==> config.mk <==
export PLATFORM = asap7
export DESIGN_NAME = mem_arbiter_flat
export DESIGN_NICKNAME = d
export VERILOG_FILES = /design/src/rtl/mem_arbiter_if.sv /design/src/rtl/mem_arbiter.sv /design/src/flat_wrapper.sv
export SDC_FILE = /design/constraint.sdc
export NUM_CORES = 1
export LEC_CHECK = 0
export ABC_AREA = 1
export BUFFER_PORTS_ARGS = -buffer_cell BUFx2_ASAP7_75t_R
export CORE_AREA = 3 3 21.1 21.3
export CORNER = TC
export DETAILED_ROUTE_END_ITERATION = 10
export DIE_AREA = 0 0 24.1 24.3
export PLACE_DENSITY = 0.66
export RECOVER_POWER = 25
export SLEW_MARGIN = 20
export SYNTH_ARGS = -nofsm -noshare
export SYNTH_HDL_FRONTEND = slang
export SYNTH_SLANG_ARGS = --single-unit
==> constraint.sdc <==
# times in ps, capacitances in fF
create_clock -name clk -period 280 [get_ports clk]
set_input_delay 56 -clock clk [delete_from_list [all_inputs] [get_ports clk]]
set_output_delay 56 -clock clk [all_outputs]
set_load 0.5 [all_outputs]
==> src/rtl/mem_arbiter_if.sv <==
// Bus bundle between the fetch/load-store requesters, the arbiter and the RAM.
interface mem_arbiter_if;
  localparam int unsigned DW = 64;

  // Instruction-fetch port
  logic          if_req;
  logic [DW-1:0] if_addr;
  logic          if_ack;
  logic [DW-1:0] if_rdata;

  // Load/store port
  logic          mem_req;
  logic          mem_we;
  logic [DW-1:0] mem_addr;
  logic [DW-1:0] mem_wdata;
  logic [DW-1:0] mem_wmask;
  logic          mem_ack;
  logic [DW-1:0] mem_rdata;

  // RAM port
  logic          ram_en;
  logic [DW-1:0] ram_ridx;
  logic [DW-1:0] ram_rdata;
  logic          ram_wen;
  logic [DW-1:0] ram_widx;
  logic [DW-1:0] ram_wdata;
  logic [DW-1:0] ram_wmask;

  // Arbiter side
  modport slave (
    input  if_req, if_addr, mem_req, mem_we, mem_addr, mem_wdata, mem_wmask, ram_rdata,
    output if_ack, if_rdata, mem_ack, mem_rdata,
    output ram_en, ram_ridx, ram_wen, ram_widx, ram_wdata, ram_wmask
  );

  // Requester / RAM side
  modport master (
    output if_req, if_addr, mem_req, mem_we, mem_addr, mem_wdata, mem_wmask, ram_rdata,
    input  if_ack, if_rdata, mem_ack, mem_rdata,
    input  ram_en, ram_ridx, ram_wen, ram_widx, ram_wdata, ram_wmask
  );
endinterface

==> src/rtl/mem_arbiter.sv <==
// Two-port (fetch vs load/store) arbiter onto a single-ported word RAM.
// Load/store wins ties; fetch is forced through after STARVE_MAX straight losses.
module mem_arbiter #(
  parameter logic [63:0] BASE       = 64'h8000_0000,
  parameter int unsigned STARVE_MAX = 4
) (
  input logic          clk,
  input logic          rst,
  mem_arbiter_if.slave bus
);
  localparam int unsigned DW = 64;
  localparam int unsigned CW = 4;

  typedef enum logic [1:0] {
    IDLE     = 2'd0,
    RESP_IF  = 2'd1,
    RESP_MEM = 2'd2
  } state_t;

  state_t        state_q, state_d;
  logic [CW-1:0] starve_q, starve_d;
  logic          store_q, store_d;
  logic          grant_if;

  // Byte address to RAM word index; offset wraps modulo 2^64, byte lane bits dropped.
  function automatic logic [DW-1:0] word_idx(input logic [DW-1:0] addr);
    logic [DW-1:0] off;
    off = addr - BASE;
    return off >> 3;
  endfunction

  // State, starvation counter and store flag registers.
  always_ff @(posedge clk or negedge rst) begin
    if (!rst) begin
      state_q  <= IDLE;
      starve_q <= '0;
      store_q  <= 1'b0;
    end else begin
      state_q  <= state_d;
      starve_q <= starve_d;
      store_q  <= store_d;
    end
  end

  // Arbitration, RAM command in the grant cycle, and response decode.
  always_comb begin
    state_d       = state_q;
    starve_d      = starve_q;
    store_d       = store_q;
    grant_if      = 1'b0;
    bus.ram_en    = 1'b0;
    bus.ram_ridx  = '0;
    bus.ram_wen   = 1'b0;
    bus.ram_widx  = '0;
    bus.ram_wdata = '0;
    bus.ram_wmask = '0;
    bus.if_ack    = 1'b0;
    bus.if_rdata  = '0;
    bus.mem_ack   = 1'b0;
    bus.mem_rdata = '0;

    // Gating on rst keeps every output quiet while reset is held.
    if (rst) begin
      case (state_q)
        IDLE: begin
          grant_if = bus.if_req && (!bus.mem_req || (starve_q == CW'(STARVE_MAX)));
          if (grant_if) begin
            bus.ram_en   = 1'b1;
            bus.ram_ridx = word_idx(bus.if_addr);
            starve_d     = '0;
            state_d      = RESP_IF;
          end else if (bus.mem_req) begin
            store_d = bus.mem_we;
            state_d = RESP_MEM;
            if (bus.mem_we) begin
              bus.ram_wen   = 1'b1;
              bus.ram_widx  = word_idx(bus.mem_addr);
              bus.ram_wdata = bus.mem_wdata;
              bus.ram_wmask = bus.mem_wmask;
            end else begin
              bus.ram_en   = 1'b1;
              bus.ram_ridx = word_idx(bus.mem_addr);
            end
            if (bus.if_req && (starve_q < CW'(STARVE_MAX))) begin
              starve_d = starve_q + CW'(1);
            end
          end
        end
        RESP_IF: begin
          bus.if_ack   = 1'b1;
          bus.if_rdata = bus.ram_rdata;
          state_d      = IDLE;
        end
        RESP_MEM: begin
          bus.mem_ack   = 1'b1;
          bus.mem_rdata = store_q ? '0 : bus.ram_rdata;
          state_d       = IDLE;
        end
        default: state_d = IDLE;
      endcase
    end
  end
endmodule

==> src/flat_wrapper.sv <==
// flat-port wrapper written by rule: the top's interface ports become plain ports
module mem_arbiter_flat 
#(
  parameter logic [63:0] BASE       = 64'h8000_0000,
  parameter int unsigned STARVE_MAX = 4
)
  (clk, rst, bus_if_req, bus_if_addr, bus_mem_req, bus_mem_we, bus_mem_addr, bus_mem_wdata, bus_mem_wmask, bus_ram_rdata, bus_if_ack, bus_if_rdata, bus_mem_ack, bus_mem_rdata, bus_ram_en, bus_ram_ridx, bus_ram_wen, bus_ram_widx, bus_ram_wdata, bus_ram_wmask);
  mem_arbiter_if bus_i ();
  input logic clk;
  input logic rst;
  input wire logic [$bits(bus_i.if_req)-1:0] bus_if_req;
  input wire logic [$bits(bus_i.if_addr)-1:0] bus_if_addr;
  input wire logic [$bits(bus_i.mem_req)-1:0] bus_mem_req;
  input wire logic [$bits(bus_i.mem_we)-1:0] bus_mem_we;
  input wire logic [$bits(bus_i.mem_addr)-1:0] bus_mem_addr;
  input wire logic [$bits(bus_i.mem_wdata)-1:0] bus_mem_wdata;
  input wire logic [$bits(bus_i.mem_wmask)-1:0] bus_mem_wmask;
  input wire logic [$bits(bus_i.ram_rdata)-1:0] bus_ram_rdata;
  output wire logic [$bits(bus_i.if_ack)-1:0] bus_if_ack;
  output wire logic [$bits(bus_i.if_rdata)-1:0] bus_if_rdata;
  output wire logic [$bits(bus_i.mem_ack)-1:0] bus_mem_ack;
  output wire logic [$bits(bus_i.mem_rdata)-1:0] bus_mem_rdata;
  output wire logic [$bits(bus_i.ram_en)-1:0] bus_ram_en;
  output wire logic [$bits(bus_i.ram_ridx)-1:0] bus_ram_ridx;
  output wire logic [$bits(bus_i.ram_wen)-1:0] bus_ram_wen;
  output wire logic [$bits(bus_i.ram_widx)-1:0] bus_ram_widx;
  output wire logic [$bits(bus_i.ram_wdata)-1:0] bus_ram_wdata;
  output wire logic [$bits(bus_i.ram_wmask)-1:0] bus_ram_wmask;
  assign bus_i.if_req = bus_if_req;
  assign bus_i.if_addr = bus_if_addr;
  assign bus_i.mem_req = bus_mem_req;
  assign bus_i.mem_we = bus_mem_we;
  assign bus_i.mem_addr = bus_mem_addr;
  assign bus_i.mem_wdata = bus_mem_wdata;
  assign bus_i.mem_wmask = bus_mem_wmask;
  assign bus_i.ram_rdata = bus_ram_rdata;
  assign bus_if_ack = bus_i.if_ack;
  assign bus_if_rdata = bus_i.if_rdata;
  assign bus_mem_ack = bus_i.mem_ack;
  assign bus_mem_rdata = bus_i.mem_rdata;
  assign bus_ram_en = bus_i.ram_en;
  assign bus_ram_ridx = bus_i.ram_ridx;
  assign bus_ram_wen = bus_i.ram_wen;
  assign bus_ram_widx = bus_i.ram_widx;
  assign bus_ram_wdata = bus_i.ram_wdata;
  assign bus_ram_wmask = bus_i.ram_wmask;
  mem_arbiter #(.BASE(BASE), .STARVE_MAX(STARVE_MAX)) u_core (.clk(clk), .rst(rst), .bus(bus_i));
endmodule
### Yosys cells after proc, flatten, opt, wreduce, memory -nomap -nowiden

Cells that the tools add are included.

| cells by class | value |
|---|---|
| $add $sub $neg | 3 |
| mux-type cells | 45 |
| divide/modulo/power cells | 0 |
| shift operators | 0 |
| $mul | 0 |
| order comparisons | 1 |
| reduce and logical (&&, ||, !) cells | 10 |
| equality and inequality tests | 4 |
| bitwise logic cells | 1 |

Operator list:

| operator | count |
|---|---|
| 64-bit two-way mux | 23 |
| 64-bit by 32-bit subtractor with 64-bit output, second input constant | 2 |
| 61-bit two-way mux | 2 |
| 1-bit two-way mux | 14 |
| 4-bit two-way mux | 3 |
| 4-bit AND reduction | 2 |
| 2-bit two-way mux | 3 |
| 4-bit by 1-bit adder with 4-bit output, second input constant | 1 |
| 4-bit by 3-bit equality test with 1-bit output, second input constant | 1 |
| 4-bit by 3-bit < comparator with 1-bit output, second input constant | 1 |
| 2-bit nonzero test | 2 |
| 3-bit by 2-bit != test with 1-bit output, second input constant | 1 |
| 2-bit by 1-bit equality test with 1-bit output, second input constant | 1 |
| 2-bit equality test, second input constant | 1 |
| 1-bit logical AND | 2 |
| 2-bit logical NOT | 1 |
| 2-bit AND reduction | 1 |
| 1-bit logical NOT | 1 |
| 1-bit logical OR | 1 |
| 1-bit inverter | 1 |

| word-level totals | value |
|---|---|
| latch bits | 0 |
| memories | 0 |
| output and inout port bits | 388 |
| bits in writable memories | 0 |
| register bits after elaboration | 7 |
| bits in read-only memories | 0 |

### Logic depth before layout (Yosys ltp)

Gate-level depths: netlist of run 1.

| depth | value |
|---|---|
| depth after elaboration | 6 |
| depth in mapped cells | 10 |
| depth with buffers taken out | 9 |

### Worst setup path after synthesis of run 1

No wires, ideal clock.

| timing | value |
|---|---|
| path kind | flip-flop to output port |
| start | reg u_core.starve_q[0] |
| end | out bus_ram_widx[49] |
| arrival time | 254.0 ps |
| stages on the path, launching flop included | 9 |
| buffers on the path | 1 |
| slack | -30.0 ps |
| cell sequence | DFFASRHQNx1 -> AND2x2 -> AO21x2 -> NAND2x2 -> AND2x4 -> NAND2x2 -> INVx3 -> BUFx6f -> OA21x2 |

| between the ends | value |
|---|---|
| cells in the longest elaborated chain, start to end | 6 |

Ends and longest elaborated chain:

| what | RTL line | text |
|---|---|---|
| from (decl) | mem_arbiter.sv:21 | `logic [CW-1:0] starve_q, starve_d;` |
| from (signal assigned) | mem_arbiter.sv:40 | `starve_q <= starve_d;` |
| 4-bit by 3-bit equality test with 1-bit output | mem_arbiter.sv:66 | `grant_if = bus.if_req && (!bus.mem_req \|\| (starve_q == CW'(STARVE_MAX)));` |
| 1-bit logical OR | mem_arbiter.sv:66 |  |
| 1-bit logical AND | mem_arbiter.sv:66 |  |
| 64-bit two-way mux | mem_arbiter.sv:67 | `if (grant_if) begin` |
| 64-bit two-way mux | mem_arbiter.sv:64 | `case (state_q)` |
| 64-bit two-way mux | mem_arbiter.sv:63 | `if (rst) begin` |
| to (decl) | flat_wrapper.sv:26 | `output wire logic [$bits(bus_i.ram_widx)-1:0] bus_ram_widx;` |

Every way passes these cells.

### Final worst setup path of run 1

| timing | value |
|---|---|
| start | reg u_core.starve_q[3] |
| end | out bus_ram_wmask[54] |

| between the ends | value |
|---|---|
| cells in the longest elaborated chain, start to end | 6 |

Ends and longest elaborated chain:

| what | RTL line | text |
|---|---|---|
| 4-bit by 3-bit equality test with 1-bit output | mem_arbiter.sv:66 |  |
| 1-bit logical OR | mem_arbiter.sv:66 |  |
| 1-bit logical AND | mem_arbiter.sv:66 |  |
| 64-bit two-way mux | mem_arbiter.sv:67 |  |
| 64-bit two-way mux | mem_arbiter.sv:64 |  |
| 64-bit two-way mux | mem_arbiter.sv:63 |  |
| to (decl) | flat_wrapper.sv:28 | `output wire logic [$bits(bus_i.ram_wmask)-1:0] bus_ram_wmask;` |

Every way passes these cells.

==> results of run 1 <==
==> power by group through the flow <==
| stage | clock, mW | combinational [mW] | sequential, mW |
|---|---|---|---|
| after floorplan | 0 | 0.328 | 0.0460 |
| after CTS | 0.0332 | 0.630 | 0.0472 |
| final | 0.0328 | 0.639 | 0.0468 |
| after global placement | 0 | 0.616 | 0.0473 |
| after global routing | 0.0342 | 0.668 | 0.0477 |
| after detailed placement | 0 | 0.619 | 0.0477 |
==> worst max path at each step <==
| stage | start | cells past startpoint | slack (ps) | to |
|---|---|---|---|---|
| 5_1_grt | u_core.starve_q[3] | 9 | -104 | bus_ram_ridx[2] |
| 2_1_floorplan | u_core.starve_q[0] | 8 | -30 | bus_ram_widx[49] |
| 3_5_place_dp | bus_if_addr[31] | 11 | -47 | bus_ram_ridx[60] |
| 6_report | u_core.starve_q[3] | 8 | -100 | bus_ram_wmask[54] |
| 4_1_cts | u_core.starve_q[3] | 9 | -94 | bus_ram_ridx[2] |
| 3_3_place_gp | u_core.starve_q[3] | 8 | -45 | bus_ram_wdata[43] |
==> state kept, by name (all words and copies together) (netlist names) <==
name / count
u_core.starve_q: 4
u_core.state_q: 2
u_core.store_q: 1
==> metrics by stage <==
step                      worst slack [ps]  instances    util
after floorplan                     -29.92       1021       -
after global placement              -45.36       1951  0.4953
after detailed placement            -47.45       1951  0.4953
after CTS                           -94.07       1958  0.5009
after global routing                -103.7       1965  0.5061
final                               -99.86       1965  0.5061
==> routing by layer <==
metal  vias up  wire, um
M1        4901         -
M2        6386      1823
M3        1204      2681
M4         407      1431
M5           0       811
M6           0         0
M7           -         0
==> cells by family (layout without fill, tap and decap cells) <==
group | count (synthesis) | count (layout) | synth area share
AND/OR/NAND/NOR | 648 | 648 | 0.6364
buffers and inverters | 192 | 1004 | 0.1225
AO/OA/AOI/OAI | 137 | 137 | 0.1692
XOR/XNOR | 24 | 24 | 0.04199
flip-flops | 7 | 7 | 0.02895
other | 2 | 13 | 0.0009544
==> final cells by class <==
type,count,area (um^2)
clock buffer,4,0.3791
fill,1820,158.7
inverter,111,5.030
multi-input combinational,809,78.24
sequential,7,2.654
tap,132,3.849
tie,13,0.5686
timing repair buffer,888,71.88
timing repair inverter,1,0.05832
==> cell usage in the layout, fill, tap and decap left out <==
cell type | netlist | routed
BUFx2 | 65 | 645
AND3x1 | 208 | 208
BUFx3 | 13 | 204
NOR2x1 | 164 | 160
INVx1 | 107 | 105
AND2x2 | 89 | 89
NAND2x1 | 86 | 86
OR3x1 | 68 | 68
AOI21x1 | 63 | 63
OAI21x1 | 33 | 33
BUFx6f | 2 | 28
OA21x2 | 17 | 17
AO21x1 | 14 | 14
XNOR2x2 | 12 | 12
XOR2x2 | 12 | 12
NAND3x1 | 11 | 9
OR2x2 | 8 | 8
NOR2x2 | 4 | 8
NAND2x2 | 7 | 7
DFFASRHQNx1 | 7 | 7
TIEHIx1 | 1 | 7
TIELOx1 | 1 | 6
BUFx12f | 0 | 6
OAI22x1 | 5 | 5
INVx2 | 2 | 4
AO22x1 | 4 | 3
INVx4 | 0 | 3
BUFx4 | 0 | 3
BUFx4f | 1 | 3
NOR3x1 | 2 | 2
NAND3x2 | 0 | 2
BUFx24 | 0 | 2
AO22x2 | 0 | 1
AND2x6 | 0 | 1
AO21x2 | 1 | 1
BUFx10 | 0 | 1
==> worst max-delay path: cells and delay by family (launching register included) <==
| family | cells | cell delay [ps] |
|---|---|---|
| AOI/OAI and AO/OA | 1 | 31 |
| buffers and inverters | 3 | 67 |
| DFF | 1 | 62 |
| and+or+nand+nor | 4 | 96 |
==> cells in the mapped netlist (4+ instances only) <==
cell type    count  area, um^2
AND2x2          89       7.786
NAND3x1         11       1.764
NAND2x2          7       1.021
BUFx3           13       1.137
OR3x1           68       5.949
AO22x1           4      0.5249
BUFx2           65       4.739
NOR2x2           4      0.5832
OR2x2            8      0.6998
DFFASRHQNx1      7       2.654
AND3x1         208       18.20
XOR2x2          12       1.925
NOR2x1         164       14.35
OAI22x1          5      0.7290
INVx1          107       4.680
AOI21x1         63       7.348
NAND2x1         86       7.523
XNOR2x2         12       1.925
AO21x1          14       1.225
OAI21x1         33       3.849
OA21x2          17       1.735
==> what timing repair did <==
| action | in CTS | in global routing |
|---|---|---|
| gates cloned | 2 | 3 |
| setup buffers | 1 | 4 |
| resized for setup | 46 | 36 |
| pin swaps | 11 | 29 |
| setup endpoints to repair | 383 | 385 |
==> impl_results.md, run 1 <==
* Status: finished, violations left
* Failing checks: negative setup slack
* Power Dens Cells at around 4400 nW/um^2
* Critical-path top delay cell: DFFASRHQNx1
* Ys flop type: DFFASRHQNx1
* Required time worst endpoint at between 200 and 250 ps
* Tcrit/Tclk final at 1.357
* Reg2Reg Capture Point: u_core.starve_q[1]
* Clock Sinks at 7
* Path type of the worst min-delay path: in -> async
* M2 usage at 0.1975
* Final worst slack at -99.86 ps
* DIE HEIGHT at 24.30 um
* Gpl congestion at about 0.64
* Net count reported at finish at about 2200
* Ys async rst share at 1.000
* Worst R2R Setup Slack at -16 ps
* Cells after Synth at approximately 1000
* Initial core utilization at 0.2852
* Routed len/inst at roughly 3.4 um
* Average size of a mapped cell at roughly 0.091 um^2
* First-pass GRT wire length at around 8700 um
* Final Hold Fails at 0
* Worst R2R Path Depth at 10
* Sequential fraction of the synthesis area at 0.02895
* Comb pwr share at 0.889
* Max-cap viol count at 0
* Startpoint type of the worst setup path: flip-flop
* Static Leak at about 180 nW
* Final setup viols at between 300 and 400
* H-tree lvl count at 1
* Clock root buffer: BUFx4
* Maximum clock path buffer count at 2
* Port Buffers at 700
* Die W at between 20 and 25 um
* Max-slew headroom at 0.5648
* M3 Usage GRT at 0.2274
* DRT Wirelength at slightly below 7000 um
* Clock Skews at roughly 1.3 ps
* Vias in the first global route at 11501
* Cell Area, Placed at 159.2 um^2
* Cts bufs inserted at 3
* Setup TNS at -27753 ps
* Crit path kind: reg -> out
* Peak VDD IR at 1.565 mV
* Final hold slack at 33.35 ps
* Share of cells above drive strength 1 at 0.5767
* CP endpoint kind: output port
* NetSw at between 300 and 400 uW
* Remaining antenna violation count after routing at 0
* Clk Latency, worst-skew pair at between 40 and 50 ps
* Largest net degree at the start of global routing at around 130
* Ant diodes at 0
* Synthesized cell area at approximately 90 um^2
* Crit path arrival time at about 320 ps
* Power Total at roughly 700 uW
* Via count at 12898
* Number of buffers inserted by hold repair at cts at 0
* Routed vias/inst at around 6.6
* CP Cell Sequence: INVx1, NOR2x1, AO21x2, NAND2x2, AND2x6, BUFx24, AND3x1, BUFx2
* Max incr delay on CP at a little over 60 ps
* Max Clk Rate at around 2600 MHz
* Clock Power Share at 0.046
* Internal at 379.2 uW
* Sequential share of power at 0.065
* Tmin final at approximately 380 ps
* Register bit total from synthesis at 7
* Overall routing resource usage at 0.1277
* Crit Path Max Fanout at 43
* Area growth syn-to-layout at 77.45%
* Design area at ~160 um^2
* CTS tree: built
* Netlist cell types at 30
* Drt drc at 0
* Core Area at 321.4 um^2
* Pre-antenna DRT Iters at 5
* Ys Warns at 1
* RR Startpoint: u_core.starve_q[3]
* Detail Placement HPWL at between 6000 and 7000 um
* Initial DRC Count at approximately 290
* Slew at the pin closest to its max-slew limit at between 100 and 150 ps
* Floorplan row count at 66
* Switching power share of the total at 0.4720
* Grt ovf at 0
* Clk slew on worst S/H paths at approximately 12 ps
* Gr busiest metal: M3
* RSZ-0062 raised after global routing: yes
* DIE AREA at 585.6 um^2
* GRT M4 Usage at 0.1336
* Ports at 713
* Max Transition Viols Final at 0
(Power assumes the default switching activity.)
==> run 2, diff against run 1 <==
--- a/config.mk
+++ b/config.mk
@@ -13,6 +13,7 @@
 export DIE_AREA = 0 0 24.1 24.3
 export PLACE_DENSITY = 0.66
 export RECOVER_POWER = 25
+export SKIP_LAST_GASP = 1
 export SLEW_MARGIN = 20
 export SYNTH_ARGS = -nofsm -noshare
 export SYNTH_HDL_FRONTEND = slang
==> run 2 against run 1 <==
The flow still finishes with violations (negative setup slack). Largest cell class unchanged. Largest power group unchanged. First-iteration DRC count grew 17%. Non-clock buffer count grew 1. Routed wire length shrank 0.19%.
==> impl_results.md, run 2 (synthesis gave the netlist of run 1 again) <==
* Status: finished, violations left
* Failing checks: negative setup slack
* Leading cell type in the layout, fill and taps excluded: BUFx2
* Grt ovf at 0
* Crit Path Max Fanout at 17
* Clk Latency, worst-skew pair at 46 ps
* Port Buffers at 700
* First-pass GRT wire length at 8723 um
* Via count at roughly 13000
* Ports at slightly above 700
* Pre-antenna DRT Iters at 6
* H-tree lvl count at 1
* Design area at 162.1 um^2
* Final Hold Fails at 0
* Gpl congestion at about 0.64
* Final Instance Count excl. Fillers at between 1500 and 2000
* Die W at 24.10 um
* Share of cells above drive strength 1 at 0.5774
* Final setup viols at around 380
* Setup WS pre-CTS at -47.45 ps
* Dpl cells at 1951
* Startpoint type of the worst setup path: flip-flop
* Clock root buffer: BUFx4
* Ant diodes at 0
* Tcrit/Tclk final at 1.350
* CTS tree: built
* Peak VDD IR at around 1.6 mV
* Vias in the first global route at around 11000
* Core Area at about 320 um^2
* Net count reported at finish at 2160
* Initial DRC Count at 338
* Number of buffers inserted by hold repair at cts at 0
* Detail Placement HPWL at between 6000 and 7000 um
* Max-cap viol count at 0
* Overall routing resource usage at 0.1276
* Largest register FFs at 4
* Crit path arrival time at approximately 320 ps
* Tmin final at 377.9 ps
* Power Dens Cells at between 4000 and 5000 nW/um^2
* Most frequent cells in the layout: 686 x BUFx2, 208 x AND3x1, 161 x BUFx3, 160 x NOR2x1, 105 x INVx1
* Remaining antenna violation count after routing at 0
* Register area at approximately 2.7 um^2
* Largest registers: u_core.starve_q: 4 flops, u_core.state_q: 2 flops, u_core.store_q: 1 flops
* Slew at the pin closest to its max-slew limit at between 150 and 200 ps
* Largest register by flop count: u_core.starve_q
* Drt drc at 0
* Maximum clock path buffer count at 2
* Cts bufs inserted at 3
* Clk slew on worst S/H paths at approximately 12 ps
* Largest net degree at the start of global routing at approximately 130
* Worst R2R Path Depth at 10
* Initial core utilization at 0.2852
* Setup TNS at -27711 ps
* Routed len/inst at around 3.4 um
* Path type of the worst min-delay path: in -> async
* Multi-input logic area at roughly 78 um^2
* Clock Skews at 1.243 ps
* Max-slew headroom at 0.4522
* RSZ-0062 raised after global routing: yes
* Required time worst endpoint at approximately 220 ps
* DRT Wirelength at approximately 6700 um
* Max Transition Viols Final at 0
* DIE AREA at between 500 and 600 um^2
* Final worst slack at -97.90 ps
* DIE HEIGHT at between 20 and 25 um
* Floorplan row count at 66
* Area growth syn-to-layout at 76.79%
* Clock Sinks at 7
* Static Leak at about 180 nW
* Max Clk Rate at roughly 2600 MHz
* Fin util at 0.5042
* CP endpoint kind: output port
* Cell Area, Placed at between 150 and 200 um^2
* Crit path kind: reg -> out
* Routed vias/inst at 6.591
* Fillers at between 1500 and 2000
## run 2: critical path, stage by stage (launching register included)
cell and delay, ps:
DFFASRHQNx1 62, INVx1 19, NOR2x1 12, AO21x2 31, NAND2x2 18, NAND2x1 23
BUFx6f 30, OR3x1 35, AOI21x1 16, BUFx2 24
## run 2: routing by layer
metal,wire length [um],up-vias,track usage
M7,0,-,0
M6,0,0,0
M5,833,0,0.08108
M4,1415,417,0.1315
M3,2650,1237,0.2260
M2,1835,6400,0.1992
M1,-,4903,-
## run 2: report_power, final
group | switching (mW) | internal [mW]
sequential | 0.00947 | 0.0373
combinational | 0.319 | 0.318
clock | 0.0103 | 0.0225
## run 2: worst paths after layout
| check | from | endpoint | slack (ps) |
|---|---|---|---|
| hold / removal | rst | u_core.state_q[0] | 33 |
| hold reg to reg | u_core.starve_q[3] | u_core.starve_q[3] | 78 |
| setup reg to reg | u_core.starve_q[3] | u_core.starve_q[1] | -16 |
| max in group asynchronous | rst | u_core.starve_q[0] | 229 |
| setup / recovery | u_core.starve_q[3] | bus_ram_ridx[2] | -98 |
| min in group clk | bus_if_req | u_core.starve_q[1] | 72 |
## run 2: final cells by class
cell class | count | share of cell area
clock buffers | 4 | 0.002339
inverters | 111 | 0.03104
multi-input cells | 809 | 0.4829
flip-flops and latches | 7 | 0.01637
well taps | 132 | 0.02375
tie cells | 13 | 0.003509
repair buffers | 889 | 0.4398
repair inverters | 1 | 0.0003599
## run 2: stage by stage
step                      power [mW]  hold WS [ps]
after floorplan               0.3738         34.84
after detailed placement      0.6668         77.83
after global placement        0.6633         76.53
final                         0.7166         33.10
after global routing          0.7477         34.23
after CTS                     0.7080         30.53
## run 2: repair_timing
action,in CTS,in global routing
gates cloned,2,4
endpoints found under the setup margin,383,385
resized for setup,19,25
setup buffers,1,4
pin swaps,4,42
==> run 3, diff against run 2 <==
--- a/config.mk
+++ b/config.mk
@@ -12,7 +12,6 @@
 export DETAILED_ROUTE_END_ITERATION = 10
 export DIE_AREA = 0 0 24.1 24.3
 export PLACE_DENSITY = 0.66
-export RECOVER_POWER = 25
 export SKIP_LAST_GASP = 1
 export SLEW_MARGIN = 20
 export SYNTH_ARGS = -nofsm -noshare
==> run 3 against run 2 <==
The run still ends with negative setup slack unresolved. Fmax about the same. Largest power group unchanged. Non-clock buffer count stayed put. Global-route usage unchanged. Critical path depth unchanged. Register-to-register slack hardly changed. Hold slack worse by 1.5 ps. Cell area barely moved. Setup slack barely moved.
==> impl_results.md, run 3 (synthesis gave the netlist of run 1 again) <==
* Status: finished, violations left
* Failing checks: negative setup slack
* Clk Latency, worst-skew pair at around 46 ps
* Max Transition Viols Final at 0
* Routed len/inst at around 3.4 um
* Power Dens Cells at around 4400 nW/um^2
* Peak VDD IR at around 1.6 mV
* Initial DRC Count at about 340
* Most frequent cells in the layout: 684 x BUFx2, 208 x AND3x1, 163 x BUFx3, 160 x NOR2x1, 105 x INVx1
* Die W at between 20 and 25 um
* Reg2Reg Capture Point: u_core.starve_q[1]
* Setup WS pre-CTS at -47.45 ps
* Clock Skews at around 1.2 ps
* Worst R2R Path Depth at 10
* Final setup viols at 384
* Startpoint type of the worst setup path: flip-flop
* Worst R2R Setup Slack at -16 ps
* DIE AREA at between 500 and 600 um^2
* Port Buffers at 700
* WL M2 at 1835 um
* Overall routing resource usage at 0.1276
* Setup TNS at -27713 ps
* Required time worst endpoint at ~220 ps
* Floorplan row count at 66
* Crit Path Max Fanout at 17
* Drt drc at 0
* Leading cell type in the layout, fill and taps excluded: BUFx2
* Ant diodes at 0
* Tcrit/Tclk final at 1.350
* Share of cells above drive strength 1 at 0.5774
* Clock Sinks at 7
* Slew at the pin closest to its max-slew limit at ~180 ps
* Core Area at roughly 320 um^2
* Largest registers: u_core.starve_q: 4 flops, u_core.state_q: 2 flops, u_core.store_q: 1 flops
* H-tree lvl count at 1
* Area growth syn-to-layout at 76.83%
* Max Clk Rate at 2646 MHz
* Crit path kind: reg -> out
* Path type of the worst min-delay path: in -> async
* Largest register FFs at 4
* Ports at ~710
* Routed vias/inst at 6.591
* Crit path arrival time at between 300 and 400 ps
* Net count reported at finish at about 2200
* CTS tree: built
* Number of buffers inserted by hold repair at cts at 0
* Static Leak at around 180 nW
* Gpl congestion at 0.6366
* Max-slew headroom at 0.4522
* Setup crit start: u_core.starve_q[3]
* Initial core utilization at 0.2852
* Final worst slack at -97.90 ps
* Via count at 12957
* CP endpoint kind: output port
* Grt ovf at 0
* Cts bufs inserted at 3
* Clock root buffer: BUFx4
* First-pass GRT wire length at between 8000 and 9000 um
* Max-cap viol count at 0
* Maximum clock path buffer count at 2
* RR Startpoint: u_core.starve_q[3]
* Clk slew on worst S/H paths at around 12 ps
* Remaining antenna violation count after routing at 0
* M4 wire len at between 1000 and 1500 um
* Detail Placement HPWL at 6159 um
* DRT Wirelength at 6735 um
* Final hold slack at between 30 and 40 ps
* Routed M3 length at 2650 um
* Largest register by flop count: u_core.starve_q
* Largest net degree at the start of global routing at between 100 and 150
* Fillers at 1822
* Pre-antenna DRT Iters at 6
* DIE HEIGHT at around 24 um
* Vias in the first global route at between 10000 and 15000
* RSZ-0062 raised after global routing: yes
* Tmin final at roughly 380 ps
* Final Hold Fails at 0
==> run 3: changes by cell type in the layout (fill, tap and decap cells not counted) <==
cell / change
BUFx3: +2
BUFx2: -2
==> run 3: timing repair <==
action / in CTS / in global routing
resized for setup: 19 / 25
pin swaps: 4 / 42
gates cloned: 2 / 4
setup endpoints to repair: 383 / 385
setup buffers: 1 / 4
==> run 3: how the worst max path moves through the flow <==
| stage | to | slack [ps] | cells past startpoint |
|---|---|---|---|
| global placement | bus_ram_wdata[43] | -45 | 8 |
| global route | bus_ram_ridx[2] | -104 | 9 |
| floorplan | bus_ram_widx[49] | -30 | 8 |
| CTS | bus_ram_ridx[2] | -94 | 9 |
| finish | bus_ram_ridx[2] | -98 | 9 |
| detailed placement | bus_ram_ridx[60] | -47 | 11 |
==> run 3: layout make-up <==
cell class              count  area (um^2)  share of cell area
repair inverters            1      0.05832           0.0003598
well taps                 132        3.849             0.02375
flip-flops and latches      7        2.654             0.01637
repair buffers            889        71.30              0.4399
clock buffers               4       0.3791            0.002339
inverters                 111        5.030             0.03103
multi-input cells         809        78.25              0.4828
tie cells                  13       0.5686            0.003508
==> run 3: stage by stage <==
step                      cell area (um^2)  cells  utilization  power [mW]
after floorplan                      93.12   1021            -      0.3738
after global placement               159.2   1951       0.4953      0.6633
after detailed placement             159.2   1951       0.4953      0.6668
after CTS                            160.6   1958       0.4997      0.7080
after global routing                 162.1   1966       0.5043      0.7478
final                                162.1   1966       0.5043      0.7168
==> run 3: critical path: stages (launching register included) <==
cell,delay (ps)
DFFASRHQNx1,62
INVx1,19
NOR2x1,12
AO21x2,31
NAND2x2,18
NAND2x1,23
BUFx6f,30
OR3x1,35
AOI21x1,16
BUFx2,24
==> run 3: layer usage <==
layer,vias to the layer above,global-route usage,part of all wire
M1,4903,-,-
M6,0,0,0
M2,6400,0.1992,0.27
M3,1237,0.2260,0.39
M5,0,0.08108,0.12
M7,-,0,0
M4,417,0.1315,0.21
==> run 3: power breakdown <==
part           switching (mW)  internal, mW
clock network          0.0103        0.0225
registers             0.00947        0.0373
logic                   0.319         0.318
total                   0.339         0.378
